[src/rtl/ps2_pkg.sv]
// Shared constants and types for the PS/2 keyboard decoder: scancode-set-2
// prefix bytes, non-key bytes and the prefix state machine encoding.
package ps2_pkg;

    localparam logic [7:0] PS2_E0         = 8'hE0;
    localparam logic [7:0] PS2_F0         = 8'hF0;
    localparam logic [7:0] PS2_E1         = 8'hE1;
    localparam logic [7:0] PS2_PAUSE_CODE = 8'h77;

    localparam logic [7:0] PS2_BAT  = 8'hAA;
    localparam logic [7:0] PS2_ACK  = 8'hFA;
    localparam logic [7:0] PS2_ECHO = 8'hEE;

    // Bytes that follow the E1 of the pause sequence before the event fires.
    localparam logic [2:0] PS2_PAUSE_SKIP = 3'd7;

    localparam logic [3:0] PS2_PARITY_BIT = 4'd9;
    localparam logic [3:0] PS2_STOP_BIT   = 4'd10;

    typedef enum logic [2:0] {
        ST_IDLE,
        ST_GOT_E0,
        ST_GOT_F0,
        ST_GOT_E0F0,
        ST_SKIP_E1
    } prefix_state_t;

    function automatic logic is_non_key(input logic [7:0] b);
        return (b == PS2_BAT) || (b == PS2_ACK) || (b == PS2_ECHO);
    endfunction

endpackage

[src/rtl/ps2_rx_frame.sv]
// PS/2 frame receiver: synchronises the PS/2 lines, detects falling clock
// edges and deserialises 11-bit frames with parity, stop and timeout checks.
module ps2_rx_frame
    import ps2_pkg::*;
#(
    parameter int TIMEOUT     = 4096,
    parameter int SYNC_STAGES = 2
) (
    input  logic       clk_sys,
    input  logic       reset,
    input  logic       ps2_clk,
    input  logic       ps2_data,
    output logic [7:0] rx_byte,
    output logic       rx_valid,
    output logic       frame_err
);

    localparam int TW = $clog2(TIMEOUT + 1);

    logic [SYNC_STAGES-1:0] r_clk_sync;
    logic [SYNC_STAGES-1:0] r_data_sync;
    logic                   r_clk_prev;
    logic [3:0]             r_bit_cnt;
    logic [7:0]             r_shift;
    logic                   r_par_acc;
    logic [TW-1:0]          r_tmo_cnt;
    logic [7:0]             r_rx_byte;
    logic                   r_rx_valid;
    logic                   r_frame_err;

    logic w_clk_s;
    logic w_data_s;
    logic w_fall;
    logic w_tmo;
    logic w_edge;

    assign w_clk_s  = r_clk_sync[SYNC_STAGES-1];
    assign w_data_s = r_data_sync[SYNC_STAGES-1];
    assign w_fall   = r_clk_prev & ~w_clk_s;
    assign w_tmo    = (r_bit_cnt != 4'd0) && (r_tmo_cnt == TW'(TIMEOUT));
    // The timeout terminal count takes priority over a coincident edge.
    assign w_edge   = w_fall & ~w_tmo;

    // NOTE: synchroniser flops reset to 1 (line idle) so release of reset
    // cannot fabricate a falling edge.
    always_ff @(posedge clk_sys) begin
        if (reset) begin
            r_clk_sync  <= '1;
            r_data_sync <= '1;
            r_clk_prev  <= 1'b1;
        end else begin
            r_clk_sync  <= {r_clk_sync[SYNC_STAGES-2:0], ps2_clk};
            r_data_sync <= {r_data_sync[SYNC_STAGES-2:0], ps2_data};
            r_clk_prev  <= w_clk_s;
        end
    end

    always_ff @(posedge clk_sys) begin
        if (reset) begin
            r_bit_cnt   <= 4'd0;
            r_shift     <= 8'd0;
            r_par_acc   <= 1'b0;
            r_rx_byte   <= 8'd0;
            r_rx_valid  <= 1'b0;
            r_frame_err <= 1'b0;
        end else begin
            r_rx_valid  <= 1'b0;
            r_frame_err <= 1'b0;
            if (w_tmo) begin
                r_bit_cnt   <= 4'd0;
                r_frame_err <= 1'b1;
            end else if (w_edge) begin
                if (r_bit_cnt == 4'd0) begin
                    // A high start bit is noise: stay waiting for a real start.
                    if (!w_data_s) begin
                        r_bit_cnt <= 4'd1;
                        r_par_acc <= 1'b0;
                    end
                end else if (r_bit_cnt < PS2_PARITY_BIT) begin
                    r_shift   <= {w_data_s, r_shift[7:1]};
                    r_par_acc <= r_par_acc ^ w_data_s;
                    r_bit_cnt <= r_bit_cnt + 4'd1;
                end else if (r_bit_cnt == PS2_PARITY_BIT) begin
                    r_par_acc <= r_par_acc ^ w_data_s;
                    r_bit_cnt <= PS2_STOP_BIT;
                end else begin
                    r_bit_cnt <= 4'd0;
                    if (r_par_acc && w_data_s) begin
                        r_rx_byte  <= r_shift;
                        r_rx_valid <= 1'b1;
                    end else begin
                        r_frame_err <= 1'b1;
                    end
                end
            end
        end
    end

    // Saturating inter-edge counter, only live while a frame is in progress.
    always_ff @(posedge clk_sys) begin
        if (reset) begin
            r_tmo_cnt <= '0;
        end else if (w_edge) begin
            r_tmo_cnt <= '0;
        end else if ((r_bit_cnt != 4'd0) && (r_tmo_cnt != TW'(TIMEOUT))) begin
            r_tmo_cnt <= r_tmo_cnt + TW'(1);
        end
    end

    assign rx_byte   = r_rx_byte;
    assign rx_valid  = r_rx_valid;
    assign frame_err = r_frame_err;

endmodule

[src/rtl/ps2_kbd_decoder.sv]
// PS/2 keyboard decoder: frame receiver plus scancode-set-2 prefix state
// machine producing one-cycle key events with make/break and extended flags.
module ps2_kbd_decoder
    import ps2_pkg::*;
#(
    parameter int TIMEOUT     = 4096,
    parameter int SYNC_STAGES = 2
) (
    input  logic       clk_sys,
    input  logic       reset,
    input  logic       ps2_clk,
    input  logic       ps2_data,
    output logic [7:0] rx_byte,
    output logic       rx_valid,
    output logic       frame_err,
    output logic       key_strobe,
    output logic [7:0] key_code,
    output logic       key_pressed,
    output logic       key_extended
);

    logic [7:0] w_rx_byte;
    logic       w_rx_valid;
    logic       w_frame_err;

    ps2_rx_frame #(
        .TIMEOUT     (TIMEOUT),
        .SYNC_STAGES (SYNC_STAGES)
    ) u_rx_frame (
        .clk_sys   (clk_sys),
        .reset     (reset),
        .ps2_clk   (ps2_clk),
        .ps2_data  (ps2_data),
        .rx_byte   (w_rx_byte),
        .rx_valid  (w_rx_valid),
        .frame_err (w_frame_err)
    );

    prefix_state_t r_state;
    prefix_state_t w_state_nxt;
    logic [2:0]    r_skip;
    logic [2:0]    w_skip_nxt;
    logic          r_key_strobe;
    logic [7:0]    r_key_code;
    logic          r_key_pressed;
    logic          r_key_extended;

    logic          w_emit;
    logic [7:0]    w_code;
    logic          w_pressed;
    logic          w_ext;

    always_ff @(posedge clk_sys) begin
        if (reset) begin
            r_state        <= ST_IDLE;
            r_skip         <= 3'd0;
            r_key_strobe   <= 1'b0;
            r_key_code     <= 8'd0;
            r_key_pressed  <= 1'b0;
            r_key_extended <= 1'b0;
        end else begin
            r_state      <= w_state_nxt;
            r_skip       <= w_skip_nxt;
            r_key_strobe <= w_emit;
            if (w_emit) begin
                r_key_code     <= w_code;
                r_key_pressed  <= w_pressed;
                r_key_extended <= w_ext;
            end
        end
    end

    // NOTE: every output of this block gets a default first so no path
    // through the case statement can infer a latch.
    always_comb begin
        w_state_nxt = r_state;
        w_skip_nxt  = r_skip;
        w_emit      = 1'b0;
        w_code      = w_rx_byte;
        w_pressed   = 1'b1;
        w_ext       = 1'b0;

        if (w_frame_err) begin
            w_state_nxt = ST_IDLE;
            w_skip_nxt  = 3'd0;
        end else if (w_rx_valid) begin
            unique case (r_state)
                ST_IDLE: begin
                    if (w_rx_byte == PS2_E0) begin
                        w_state_nxt = ST_GOT_E0;
                    end else if (w_rx_byte == PS2_F0) begin
                        w_state_nxt = ST_GOT_F0;
                    end else if (w_rx_byte == PS2_E1) begin
                        w_state_nxt = ST_SKIP_E1;
                        w_skip_nxt  = PS2_PAUSE_SKIP;
                    end else if (!is_non_key(w_rx_byte)) begin
                        w_emit = 1'b1;
                    end
                end
                ST_GOT_E0: begin
                    if (w_rx_byte == PS2_F0) begin
                        w_state_nxt = ST_GOT_E0F0;
                    end else if (w_rx_byte != PS2_E0) begin
                        w_emit      = 1'b1;
                        w_ext       = 1'b1;
                        w_state_nxt = ST_IDLE;
                    end
                end
                ST_GOT_F0: begin
                    w_emit      = 1'b1;
                    w_pressed   = 1'b0;
                    w_state_nxt = ST_IDLE;
                end
                ST_GOT_E0F0: begin
                    w_emit      = 1'b1;
                    w_pressed   = 1'b0;
                    w_ext       = 1'b1;
                    w_state_nxt = ST_IDLE;
                end
                ST_SKIP_E1: begin
                    w_skip_nxt = r_skip - 3'd1;
                    // Pause reports as a single extended make; its break half is swallowed.
                    if (r_skip == 3'd1) begin
                        w_emit      = 1'b1;
                        w_code      = PS2_PAUSE_CODE;
                        w_ext       = 1'b1;
                        w_state_nxt = ST_IDLE;
                    end
                end
                default: begin
                    w_state_nxt = ST_IDLE;
                    w_skip_nxt  = 3'd0;
                end
            endcase
        end
    end

    assign rx_byte      = w_rx_byte;
    assign rx_valid     = w_rx_valid;
    assign frame_err    = w_frame_err;
    assign key_strobe   = r_key_strobe;
    assign key_code     = r_key_code;
    assign key_pressed  = r_key_pressed;
    assign key_extended = r_key_extended;

endmodule
[config.mk]
export PLATFORM = ihp-sg13g2
export DESIGN_NAME = ps2_kbd_decoder
export DESIGN_NICKNAME = d
export VERILOG_FILES = /design/src/rtl/ps2_pkg.sv /design/src/rtl/ps2_rx_frame.sv /design/src/rtl/ps2_kbd_decoder.sv
export SDC_FILE = /design/constraint.sdc
export NUM_CORES = 1
export LEC_CHECK = 0
export BUFFER_PORTS_ARGS = -buffer_cell sg13g2_buf_2
export CORE_MARGIN = 20
export CORE_UTILIZATION = 47
export CTS_BUF_LIST = sg13g2_buf_4
export DETAILED_ROUTE_END_ITERATION = 10
export PLACE_DENSITY = 0.68
export SYNTH_ARGS = -nofsm -noshare
export SYNTH_HDL_FRONTEND = slang
export SYNTH_SLANG_ARGS = --single-unit
[constraint.sdc]
create_clock -name clk_sys -period 1.2 [get_ports clk_sys]
set_input_delay 0.06 -clock clk_sys [delete_from_list [all_inputs] [get_ports clk_sys]]
set_output_delay 0.06 -clock clk_sys [all_outputs]
set_load 0.02 [all_outputs]
Yosys cells after proc, flatten, opt, wreduce, memory -nomap -nowiden. Cells that the tools add are included.

Register bits after elaboration: 58. Word-level logic and storage cells: 119.

Muxes and demuxes: 46. Equality and inequality tests: 22. Bitwise logic cells: 10. Order comparisons: 1. Add/sub/neg operators: 3. Reductions and logical operators: 21.

Operators with widths (count): $eq 8x8->1 const B (6); $mux 8 (4); $mux 3 (9); $mux 1 (25); $pmux 3 s3 (2); $mux 4 (4); $add 13x1->13 const B (1); $eq 13x13->1 const B (1); $ne 13x13->1 const B (1); $reduce_and 4->1 (3); $ne 2x2->1 const B (5); $ne 8x8->1 const B (1); $reduce_or 2->1 (4); $not 1->1 (7); $eq 3x1->1 const B (2); $eq 3x2->1 const B (2); $reduce_and 6->1 (1); $reduce_or 6->1 (1); $reduce_and 5->1 (1); $add 4x1->4 const B (1); $eq 4x4->1 const B (1); $logic_not 4->1 (1); $lt 4x4->1 const B (1); $ne 4x4->1 const B (1); other kinds (14) (18).

Depth between registers and ports, before layout. Gate-level depths: netlist (run 1).

Word-level depth: 10. Gate-level depth with buffers: 8. Depth with buffers taken out: 5.

Modules after synthesis. A second synthesis (run 1) with hierarchy kept.

Cells, all modules: 327. Area total of the unflattened synthesis: 5646.3 um^2.

Modules (own cells, without submodules): ps2_rx_frame (area an instance 3590.7 um^2, cells each 188, instances 1); ps2_kbd_decoder (area an instance 2055.7 um^2, cells each 139, instances 1).

Least setup slack after synthesis (run 1). No wires, ideal clock.

Kind: reg2reg. Start point: register u_rx_frame.r_rx_byte[3], in the netlist u_rx_frame.rx_byte[3]. End point: register r_key_code[3], in the netlist key_code[3]. Clock period less this slack: 1.299 ns. Cell stages (with the launch flop): 7. Arrival: 1.177 ns. Buffers on the path: 1. Slack: -0.099 ns. Cell sequence: dfrbpq_1 nand2b_2 or4_1 a221oi_1 nor2b_2 buf_8 mux2_1.

Word-level cells in the longest chain between the ends: 10.

RTL lines: start, declared (RTL line ps2_rx_frame.sv:27) `logic [7:0] r_rx_byte;`; start signal, assigned (RTL line ps2_rx_frame.sv:89) `r_rx_byte <= r_shift;`; $eq 8x8->1 (RTL line ps2_pkg.sv:29) `return (b == PS2_BAT) || (b == PS2_ACK) || (b == PS2_ECHO);`; $logic_or 1x1->1 (2 in a row) (RTL line ps2_pkg.sv:29); $mux 1 (RTL line ps2_kbd_decoder.sv:96) `end else if (!is_non_key(w_rx_byte)) begin`; $mux 1 (RTL line ps2_kbd_decoder.sv:93) `end else if (w_rx_byte == PS2_E1) begin`; $mux 1 (RTL line ps2_kbd_decoder.sv:91) `end else if (w_rx_byte == PS2_F0) begin`; $mux 1 (RTL line ps2_kbd_decoder.sv:89) `if (w_rx_byte == PS2_E0) begin`; $pmux 1 s4 (RTL line ps2_kbd_decoder.sv:87) `unique case (r_state)`; $mux 1 (RTL line ps2_kbd_decoder.sv:86) `end else if (w_rx_valid) begin`; $mux 1 (RTL line ps2_kbd_decoder.sv:83) `if (w_frame_err) begin`; end signal, assigned (RTL line ps2_kbd_decoder.sv:66) `r_key_code <= w_code;`; end, declared (RTL line ps2_kbd_decoder.sv:44) `logic [7:0] r_key_code;`.

Several ways; a longest one is shown, not always the timed one. A chain may end at the register's enable or synchronous reset.

Worst setup path after layout (run 1).
Start point: register u_rx_frame.r_rx_byte[1], in the netlist u_rx_frame.rx_byte[1]. End point: register r_key_code[4], in the netlist key_code[4].

Word-level cells in the longest chain between the ends: 10.

RTL lines (RTL line): $eq 8x8->1 (ps2_pkg.sv:29); $logic_or 1x1->1 (2 in a row) (ps2_pkg.sv:29); $mux 1 (ps2_kbd_decoder.sv:96); $mux 1 (ps2_kbd_decoder.sv:93); $mux 1 (ps2_kbd_decoder.sv:91); $mux 1 (ps2_kbd_decoder.sv:89); $pmux 1 s4 (*) (ps2_kbd_decoder.sv:87); $mux 1 (*) (ps2_kbd_decoder.sv:86); $mux 1 (*) (ps2_kbd_decoder.sv:83).

Mark *: on every way between the ends. The rest lies on a longest branch, timed or not.

==> results.md, run 1 <==
* Initial Utilization at 50.01%
* CTS max path bufs at 2
* Pre-CTS setup slack at -0.03569 ns
* Gpl congestion at 0.4548
* Global-route wire length before repair at 15.26 mm
* CP Max Fanout at 5
* Clock buffer count from CTS at 17
* Die Wd at 148.3 µm
* HPWL Detailed at 7.148 mm
* Initial DRC count at 151
* Crit. End Element: flop
* Buffer type at the clock tree root: buf_4
* Register area share after synthesis at 51.55%
* Gate Count Post-Synth at 336
* Residual DRC count at 0
* Initial antenna violation count at 0
* CTS sink cnt at 58
* Least-Margin Pin Slew at 0.2227 ns
* Leak Pwr at 279.6 nW
* Antenna Nets Post-Route at 0
* Fin Setup TNS at -0.2603 ns
* Max-fanout violation count at 1
* Largest net degree at the start of global routing at 17
* # rows at 27
* Register area at 2859 µm²
* #FFs+latches synth at 58
* Die Y-Extent at 148.3 µm
* Share of layout cells above drive strength 1 at 18.18%
* Input/output buffers at 24
* Critical path depth in cells at 6
* Core area at 11020 µm²
* Cell Area, Placed at 6403 µm²
* Post-synth design cell area at 5512 µm²
* Nets at 486
* Routed WL at 9.371 mm
* CP Launch Type: flop
* Delay-heaviest family, CP: simple AND/OR/NAND/NOR gates
* Via count at 2632
* Most common cell after layout, fill and taps aside: tiehi
* Hold Crit Depth at 1
* Vias in the first global route at 2716
* Hold WS at 0.2875 ns
* Max Fclk at 801.0 MHz
* HP Class: flop to flop
* Worst path bufs/invs at 1
* Reg2Reg Depth at 6
* Cell area power density at 539.3 nW/µm²
* # Taps at 0
* Design Area, Final at 6951 µm²
* Failing checks: max-fanout violations, negative setup slack
* Critical Path, Cell by Cell: or2_1 -> or4_1 -> a221oi_1 -> nor2b_2 -> buf_2 -> mux2_1
* CTS tree: done
* Warnings from Yosys at 1
* Most frequent cells in the layout: 58 x tiehi, 48 x dfrbpq_1, 47 x buf_1
* Clk slew on worst S/H paths at 0.04 ns
* Design Power at 3.749 mW
* Layout Utilization at 63.06%
* DR WL/cell at 18.93 µm
* Post-route setup slack at -0.04842 ns
* Ant diodes at 0
* DIE AREA at 21990 µm²
* Max-slew violations at 0
* Skew final at 0.009011 ns
* # IOs at 25
* Status: finished with violations
* Worst EP required at 1.36 ns
* Final Setup Violations at 7
* Total grt overflow at 0
* Fin cells at 495
* RSZ-0062 raised after global routing: true
* Final Cycle Share at 104.0%
* Area growth syn-to-layout at 26.10%
* Worst-Skew Late Latency at 0.28 ns
* Crit-path max cell delay at 0.20 ns
* Max H-tree Level at 4
* GRT Total Usage at 6.056%
* DR vias/cell at 5.317
* Multi-input gate area at 2460 µm²
* Syn_area_per_cell at 16.41 µm²
* Worst vdd ir at 5401 µV
* Rel. slew slack at 91.12%
* Crit Path Category: flop to flop
* Pre-antenna DRT Iters at 4
* Max Cap Violations at 0
* Crit path max-delay cell type: or4_1
* Final hold vios at 0
* Fillcell total at 608
* Cell variety after synth at 37
* Post-route minimum period at 1.248 ns
* Post-Place Cells at 454
* CP arrival at 1.41 ns
-- synthesized netlist by cell type (all sizes together) --
cell | n | area (µm²)
a21o | 3 | 38.10
a21oi | 36 | 326.6
a221oi | 7 | 101.6
a22oi | 2 | 21.70
and2 | 3 | 27.22
and3 | 2 | 25.40
and4 | 1 | 14.52
buf | 19 | 181.4
dfrbpq | 58 | 2841
inv | 17 | 92.53
mux2 | 8 | 147.0
nand2 | 29 | 214.1
nand2b | 18 | 174.2
nand3 | 20 | 181.4
nand3b | 2 | 25.40
nand4 | 3 | 32.66
nor2 | 25 | 181.4
nor2b | 12 | 112.5
nor3 | 16 | 152.4
nor4 | 3 | 54.43
o21ai | 24 | 217.7
or2 | 10 | 94.35
or3 | 1 | 12.70
or4 | 3 | 45.36
tiehi | 1 | 7.258
xnor2 | 3 | 43.55
xor2 | 10 | 145.2
-- flip-flops by register name, indices dropped and copies added, names as in the netlist, 2 cells and up --
signal and cells:
u_rx_frame.r_data_sync 2, u_rx_frame.r_bit_cnt 4, r_skip 3, u_rx_frame.r_clk_sync 2
r_state 3, u_rx_frame.rx_byte 8, u_rx_frame.r_shift 8, u_rx_frame.r_tmo_cnt 13
key_code 8
-- worst reg2reg max path, stage delays in order (launching register included) --
cell and delay, ns:
dfrbpq_2 0.19, or2_1 0.11, or4_1 0.20, a221oi_1 0.17, nor2b_2 0.17, buf_2 0.13, mux2_1 0.16
-- worst paths after layout --
| check | slack [ns] | endpoint | startpoint |
|---|---|---|---|
| setup / recovery | -0.05 | key_code[4] | u_rx_frame.rx_byte[1] |
| hold reg to reg | 0.29 | u_rx_frame.r_clk_sync[1] | u_rx_frame.r_clk_sync[0] |
| hold / removal | 0.29 | u_rx_frame.r_clk_sync[1] | u_rx_frame.r_clk_sync[0] |
| setup reg to reg | -0.05 | key_code[4] | u_rx_frame.rx_byte[1] |
-- routing by layer --
| metal | vias up | routed length (µm) | global-route usage, % |
|---|---|---|---|
| Metal5 | - | 31 | 0 |
| Metal4 | 4 | 172 | 0.04245 |
| Metal3 | 47 | 4121 | 9.960 |
| Metal2 | 1136 | 5045 | 14.80 |
| Metal1 | 1445 | - | - |
-- cell type report --
class | count | area share (%)
Tie cell | 58 | 6.056
Clock buffer | 17 | 3.550
Multi-Input combinational cell | 241 | 35.40
Clock inverter | 15 | 1.175
Timing Repair Buffer | 89 | 11.35
Inverter | 17 | 1.331
Sequential cell | 58 | 41.14
-- cell families after synthesis --
kind of cell	synth area share [%]
flops	51.55
simple gates	24.46
other cells	0.1317
buf+inv	4.970
mux	2.666
xor+xnor	3.423
compound gates	12.80
-- report_power, final --
group | total (mW) | switching [mW] | internal, mW
Sequential | 2.61 | 0.00391 | 2.60
Clock | 1.05 | 0.499 | 0.551
Combinational | 0.0902 | 0.0558 | 0.0343
Total | 3.75 | 0.559 | 3.19
-- repair_timing --
item                       4_1_cts  5_1_grt
hold buffers                     3        0
gates resized for setup          2       26
setup endpoints to repair       14       39
pin swaps                        1        9
hold endpoints to repair         3        0
setup buffers                    0        6
(Power assumes the default switching activity.)
==> inputs of run 2 (changes only) <==
--- a/config.mk
+++ b/config.mk
@@ -14,3 +14,4 @@
 export SYNTH_ARGS = -nofsm -noshare
 export SYNTH_HDL_FRONTEND = slang
 export SYNTH_SLANG_ARGS = --single-unit
+export TNS_END_PERCENT = 10
==> constraint.sdc (replaced) <==
create_clock -name clk_sys -period 1.2 [get_ports clk_sys]
set_input_delay 0.12 -clock clk_sys [delete_from_list [all_inputs] [get_ports clk_sys]]
set_output_delay 0.12 -clock clk_sys [all_outputs]
set_load 0.02 [all_outputs]
==> results.md, run 2 (synthesized netlist as in run 1, its figures left out) <==
* Largest net degree at the start of global routing at 17 (unchanged)
* Final Cycle Share at 101.4% (-2.7 points)
* HP Class: input pin to flop
* CTS sink cnt at 58 (unchanged)
* Ant diodes at 0 (unchanged)
* Least-Margin Pin Slew at 0.3165 ns (+0.09380 ns)
* Skew final at 0.01020 ns (+0.001189 ns)
* DR vias/cell at 5.418 (+1.9%)
* Die Wd at 148.3 µm (unchanged)
* CTS max path bufs at 2 (unchanged)
* CP Launch Type: flop
* Most frequent cells in the layout: 58 x tiehi, 54 x dfrbpq_1, 44 x buf_1
* Status: finished with violations
* Most common cell after layout, fill and taps aside: tiehi
* Cell Area, Placed at 6392 µm² (-0.17%)
* Gpl congestion at 0.4550 (about the same)
* Worst vdd ir at 4367 µV (-19%)
* Final hold vios at 0 (unchanged)
* Core area at 11020 µm² (unchanged)
* Max-slew violations at 0 (unchanged)
* Pre-antenna DRT Iters at 4 (unchanged)
* Residual DRC count at 0 (unchanged)
* Register area at 2849 µm² (-0.38%)
* Multi-input gate area at 2424 µm² (-1.5%)
* Pre-CTS setup slack at -0.04151 ns (-0.005819 ns)
* Worst EP required at 1.36 ns (about the same)
* Input/output buffers at 24 (unchanged)
* Max Fclk at 822.0 MHz (+2.6%)
* Crit. End Element: flop
* HPWL Detailed at 7.278 mm (+1.8%)
* Nets at 479 (-1.4%)
* Initial antenna violation count at 0 (unchanged)
* Clk slew on worst S/H paths at 0.05 ns (about the same)
* Antenna Nets Post-Route at 0 (unchanged)
* Total grt overflow at 0 (unchanged)
* Max Cap Violations at 0 (unchanged)
* # IOs at 25 (unchanged)
* Crit Path Category: flop to flop
* Design Area, Final at 6815 µm² (-2.0%)
* Flip-flop count of the largest register after layout at 13 (unchanged)
* RSZ-0062 raised after global routing: true
* Fillcell total at 605 (-0.49%)
* # rows at 27 (unchanged)
* CP Max Fanout at 5 (unchanged)
* HP Start: reset
* Cell area power density at 551.8 nW/µm² (+2.3%)
* Buffer type at the clock tree root: buf_4
* Max-fanout violation count at 1 (unchanged)
* Initial Utilization at 50.01% (unchanged)
* Share of layout cells above drive strength 1 at 14.96% (-3.2 points)
* Worst Setup SP: u_rx_frame.rx_byte[2]
* Top reg by flops: u_rx_frame.r_tmo_cnt
* Post-route setup slack at -0.01660 ns (+0.03182 ns)
* # Taps at 0 (unchanged)
* Failing checks: max-fanout violations, negative setup slack
* Area growth syn-to-layout at 23.63%
* Fin Setup TNS at -0.04853 ns (+0.2118 ns)
* Rel. slew slack at 87.38% (-3.7 points)
* Worst-Skew Late Latency at 0.28 ns (about the same)
* Leak Pwr at 287.1 nW (+2.7%)
* Via count at 2644 (+0.46%)
* CTS tree: done
* GRT Total Usage at 6.282% (+0.23 points)
* Vias in the first global route at 2661 (-2.0%)
* DIE AREA at 21990 µm² (unchanged)
* Post-route minimum period at 1.217 ns (-0.03182 ns)
* Routed WL at 9.542 mm (+1.8%)
* Die Y-Extent at 148.3 µm (unchanged)
* Max H-tree Level at 4 (unchanged)
* DR WL/cell at 19.55 µm (+3.3%)
* Final Setup Violations at 6 (-1)
* CP arrival at 1.38 ns (-0.03 ns)
* Initial DRC count at 148 (-2.0%)
* Global-route wire length before repair at 15.51 mm (+1.7%)
* Clock buffer count from CTS at 17 (unchanged)
* R2R Path Start: u_rx_frame.rx_byte[2]
[run 2: per-layer routing]
layer | up-vias | global-route usage (%) | routed length [µm]
Metal5 | - | 0 | 0
Metal4 | 0 | 0 | 260
Metal3 | 46 | 9.944 | 4174
Metal2 | 1167 | 15.90 | 5107
Metal1 | 1431 | - | -
[run 2: cell type report]
class	instances	share of cell area, %
Inverter	17	1.358
Multi-Input combinational cell	241	35.57
Timing Repair Buffer	82	10.28
Clock buffer	17	3.621
Clock inverter	15	1.198
Sequential cell	58	41.80
Tie cell	58	6.177
[run 2: where the power goes]
group	switching [mW]	internal, mW	total, mW
sequential	0.00404	2.60	2.61
combinational	0.0543	0.0256	0.0799
clock	0.522	0.552	1.07
[run 2: final timing paths]
check / depth (start not counted) / endpoint / slack, ns
max reg2reg: 6 / key_code[5] / -0.02
max: 6 / key_code[5] / -0.02
min reg2reg: 1 / u_rx_frame.r_data_sync[1] / 0.30
min: 3 / u_rx_frame.rx_byte[7] / 0.10
[run 2: worst max-delay path, stage by stage (launching register included)]
cell and delay, ns:
dfrbpq_2 0.19, or2_1 0.11, or4_1 0.20, a221oi_1 0.15
nor2b_2 0.16, buf_4 0.13, mux2_1 0.16
[run 2: through the flow]
step | hold WS, ns | instances | util [%] | power [mW]
floorplan | 0.2252 | 393 | - | 2.688
global placement | 0.2694 | 452 | 57.99 | 2.708
detailed placement | 0.2786 | 452 | 57.99 | 2.709
CTS | 0.08568 | 486 | 61.28 | 3.790
global route | 0.08646 | 488 | 61.83 | 3.902
finish | 0.1039 | 488 | 61.83 | 3.760
[run 2: timing repair]
action                                 CTS  global route
setup endpoints to repair               10            33
setup buffers                            0             2
endpoints found under the hold margin    2             0
resized for setup                        1             9
pin swaps                                1             3
hold buffers                             2             0
==> inputs of run 3 (changes only) <==
--- a/config.mk
+++ b/config.mk
@@ -6,11 +6,13 @@
 export NUM_CORES = 1
 export LEC_CHECK = 0
 export BUFFER_PORTS_ARGS = -buffer_cell sg13g2_buf_2
+export CELL_PAD_IN_SITES_DETAIL_PLACEMENT = 1
+export CELL_PAD_IN_SITES_GLOBAL_PLACEMENT = 1
 export CORE_MARGIN = 20
-export CORE_UTILIZATION = 47
+export CORE_UTILIZATION = 44
 export CTS_BUF_LIST = sg13g2_buf_4
 export DETAILED_ROUTE_END_ITERATION = 10
-export PLACE_DENSITY = 0.68
+export PLACE_DENSITY = 0.78
 export SYNTH_ARGS = -nofsm -noshare
 export SYNTH_HDL_FRONTEND = slang
 export SYNTH_SLANG_ARGS = --single-unit
==> results.md, run 3 (synthesized netlist as in run 1, its figures left out) <==
* Status: finished with violations
* Failing checks: max-fanout violations, negative setup slack
* Crit Path Category: flop to flop
* Worst path bufs/invs at 2 (+1)
* Most frequent cells in the layout: 58 x tiehi, 51 x dfrbpq_1, 46 x buf_1
* Nets at 484 (+1.0%)
* CP endpoint: key_extended
* CTS max path bufs at 2 (unchanged)
* Max Fclk at 790.9 MHz (-3.8%)
* Design Area, Final at 6907 µm² (+1.4%)
* GRT Total Usage at 6.500% (+0.22 points)
* Pre-antenna DRT Iters at 4 (unchanged)
* Crit-path max cell delay at 0.21 ns (about the same)
* Die Wd at 151.9 µm (+2.4%)
* Core area at 11790 µm² (+6.9%)
* CTS tree: done
* Delay-heaviest family, CP: simple AND/OR/NAND/NOR gates
* Reg2Reg Depth at 7 (+1)
* Crit. End Element: flop
* CTS sink cnt at 58 (unchanged)
* Initial Utilization at 46.77% (-3.2 points)
* Clk slew on worst S/H paths at 0.05 ns (about the same)
* Worst vdd ir at 8856 µV (+100%)
* Critical Path, Cell by Cell: or2_1 -> or4_1 -> a221oi_1 -> nor2b_2 -> buf_8 -> buf_8 -> a21o_1
* DIE AREA at 23080 µm² (+5.0%)
* Cell Area, Placed at 6441 µm² (+0.77%)
* Fillcell total at 838 (+39%)
* Leak Pwr at 279.3 nW (-2.7%)
* Least-Margin Pin Slew at 0.2715 ns (-0.04496 ns)
* Residual DRC count at 0 (unchanged)
* Worst-Skew Late Latency at 0.29 ns (about the same)
* Post-route setup slack at -0.06438 ns (-0.04778 ns)
* CP arrival at 1.43 ns (+0.05 ns)
* HPWL Detailed at 8.259 mm (+13%)
* Global-route wire length before repair at 17.26 mm (+11%)
* Input/output buffers at 24 (unchanged)
* # IOs at 25 (unchanged)
* Top reg by flops: u_rx_frame.r_tmo_cnt
* CP Launch Type: flop
* Final Setup Violations at 8 (+2)
* Final hold vios at 0 (unchanged)
* Final Cycle Share at 105.4% (+4.0 points)
* Initial DRC count at 133 (-10%)
* Design Power at 3.766 mW (+0.15%)
* Max-slew violations at 0 (unchanged)
* Post-route minimum period at 1.264 ns (+0.04778 ns)
* Rel. slew slack at 89.17% (+1.8 points)
* Max H-tree Level at 4 (unchanged)
* Max-fanout violation count at 1 (unchanged)
* R2r endpoint: key_extended
* Buffer type at the clock tree root: buf_4
* # rows at 28 (+3.7%)
* Flip-flop count of the largest register after layout at 13 (unchanged)
* CP Max Fanout at 8 (+3)
* Skew final at 0.01050 ns (+0.0003007 ns)
* Share of layout cells above drive strength 1 at 16.43% (+1.5 points)
* Crit path max-delay cell type: or4_1
* Area growth syn-to-layout at 25.31%
* Die Y-Extent at 151.9 µm (+2.4%)
* DR WL/cell at 21.93 µm (+12%)
* DR vias/cell at 5.456 (+0.71%)
* # Taps at 0 (unchanged)
* R2R Path Start: u_rx_frame.rx_byte[1]
* Max Cap Violations at 0 (unchanged)
* Pre-CTS setup slack at -0.05300 ns (-0.01149 ns)
* Gpl congestion at 0.5097 (+12%)
* HP Class: input pin to flop
* Top cell by count, worst path: buf_8
* R2r setup slk at -0.06 ns (-0.05 ns)
* Worst Setup SP: u_rx_frame.rx_byte[1]
* Ant diodes at 0 (unchanged)
* Most common cell after layout, fill and taps aside: tiehi
* Fin Setup TNS at -0.3689 ns (-0.3204 ns)
* Initial antenna violation count at 0 (unchanged)
* Clock buffer count from CTS at 17 (unchanged)
* Largest net degree at the start of global routing at 17 (unchanged)
* Worst EP required at 1.36 ns (about the same)
* Routed WL at 10.81 mm (+13%)
* Antenna Nets Post-Route at 0 (unchanged)
* Critical path depth in cells at 7 (+1)
* Via count at 2690 (+1.7%)
* Total grt overflow at 0 (unchanged)
* Cell area power density at 545.2 nW/µm² (-1.2%)
* Vias in the first global route at 2766 (+3.9%)
* RSZ-0062 raised after global routing: true
==> run 3: changes by cell type in the layout (fill, tap and decap cells not counted), moves of 2 or more <==
cell	change
dfrbpq_1	-3
dfrbpq_2	+3
buf_1	+2
buf_8	+3
==> run 3: worst min path at each step <==
stage	start	end	slack, ns	depth (start not counted)
2_1_floorplan	ps2_clk	u_rx_frame.r_clk_sync[0]	0.23	1
3_3_place_gp	u_rx_frame.r_data_sync[0]	u_rx_frame.r_data_sync[1]	0.27	1
3_5_place_dp	u_rx_frame.r_data_sync[0]	u_rx_frame.r_data_sync[1]	0.27	1
4_1_cts	ps2_clk	u_rx_frame.r_clk_sync[0]	0.003	2
5_1_grt	reset	key_code[1]	0.03	2
6_report	reset	key_code[1]	0.05	2
==> run 3: metrics by stage <==
step	hold slack [ns]	instances	util (%)
2_1_floorplan	0.2252	393	-
3_3_place_gp	0.2693	456	54.65
3_5_place_dp	0.2718	456	54.65
4_1_cts	0.003040	490	57.99
5_1_grt	0.02604	493	58.61
6_report	0.05283	493	58.61
==> run 3: cell type report <==
cell class | instances | area [µm²] | share of cell area, %
Clock buffer | 17 | 246.8 | 3.572
Tie cell | 58 | 420.9 | 6.094
Inverter | 17 | 92.53 | 1.340
Timing Repair Buffer | 87 | 780.2 | 11.29
Clock inverter | 15 | 81.65 | 1.182
Multi-Input combinational cell | 241 | 2431 | 35.20
Sequential cell | 58 | 2854 | 41.32
==> run 3: layer usage <==
layer	wire, µm	track usage (%)	vias to the layer above
Metal5	0	0	-
Metal4	97	0	0
Metal3	4516	9.675	24
Metal2	6196	17.24	1225
Metal1	-	-	1441
==> run 3: repair_timing <==
action | 4_1_cts | 5_1_grt
gates resized for setup | 5 | 14
hold endpoints to repair | 1 | 1
endpoints found under the setup margin | 13 | 32
setup buffers | 1 | 2
pin swaps | 3 | 7
hold buffers | 1 | 1
==> run 3: where the power goes <==
| part | internal, mW | total [mW] | switching [mW] |
|---|---|---|---|
| clock network | 0.552 | 1.08 | 0.527 |
| registers | 2.60 | 2.61 | 0.00374 |
| logic | 0.0245 | 0.0804 | 0.0559 |
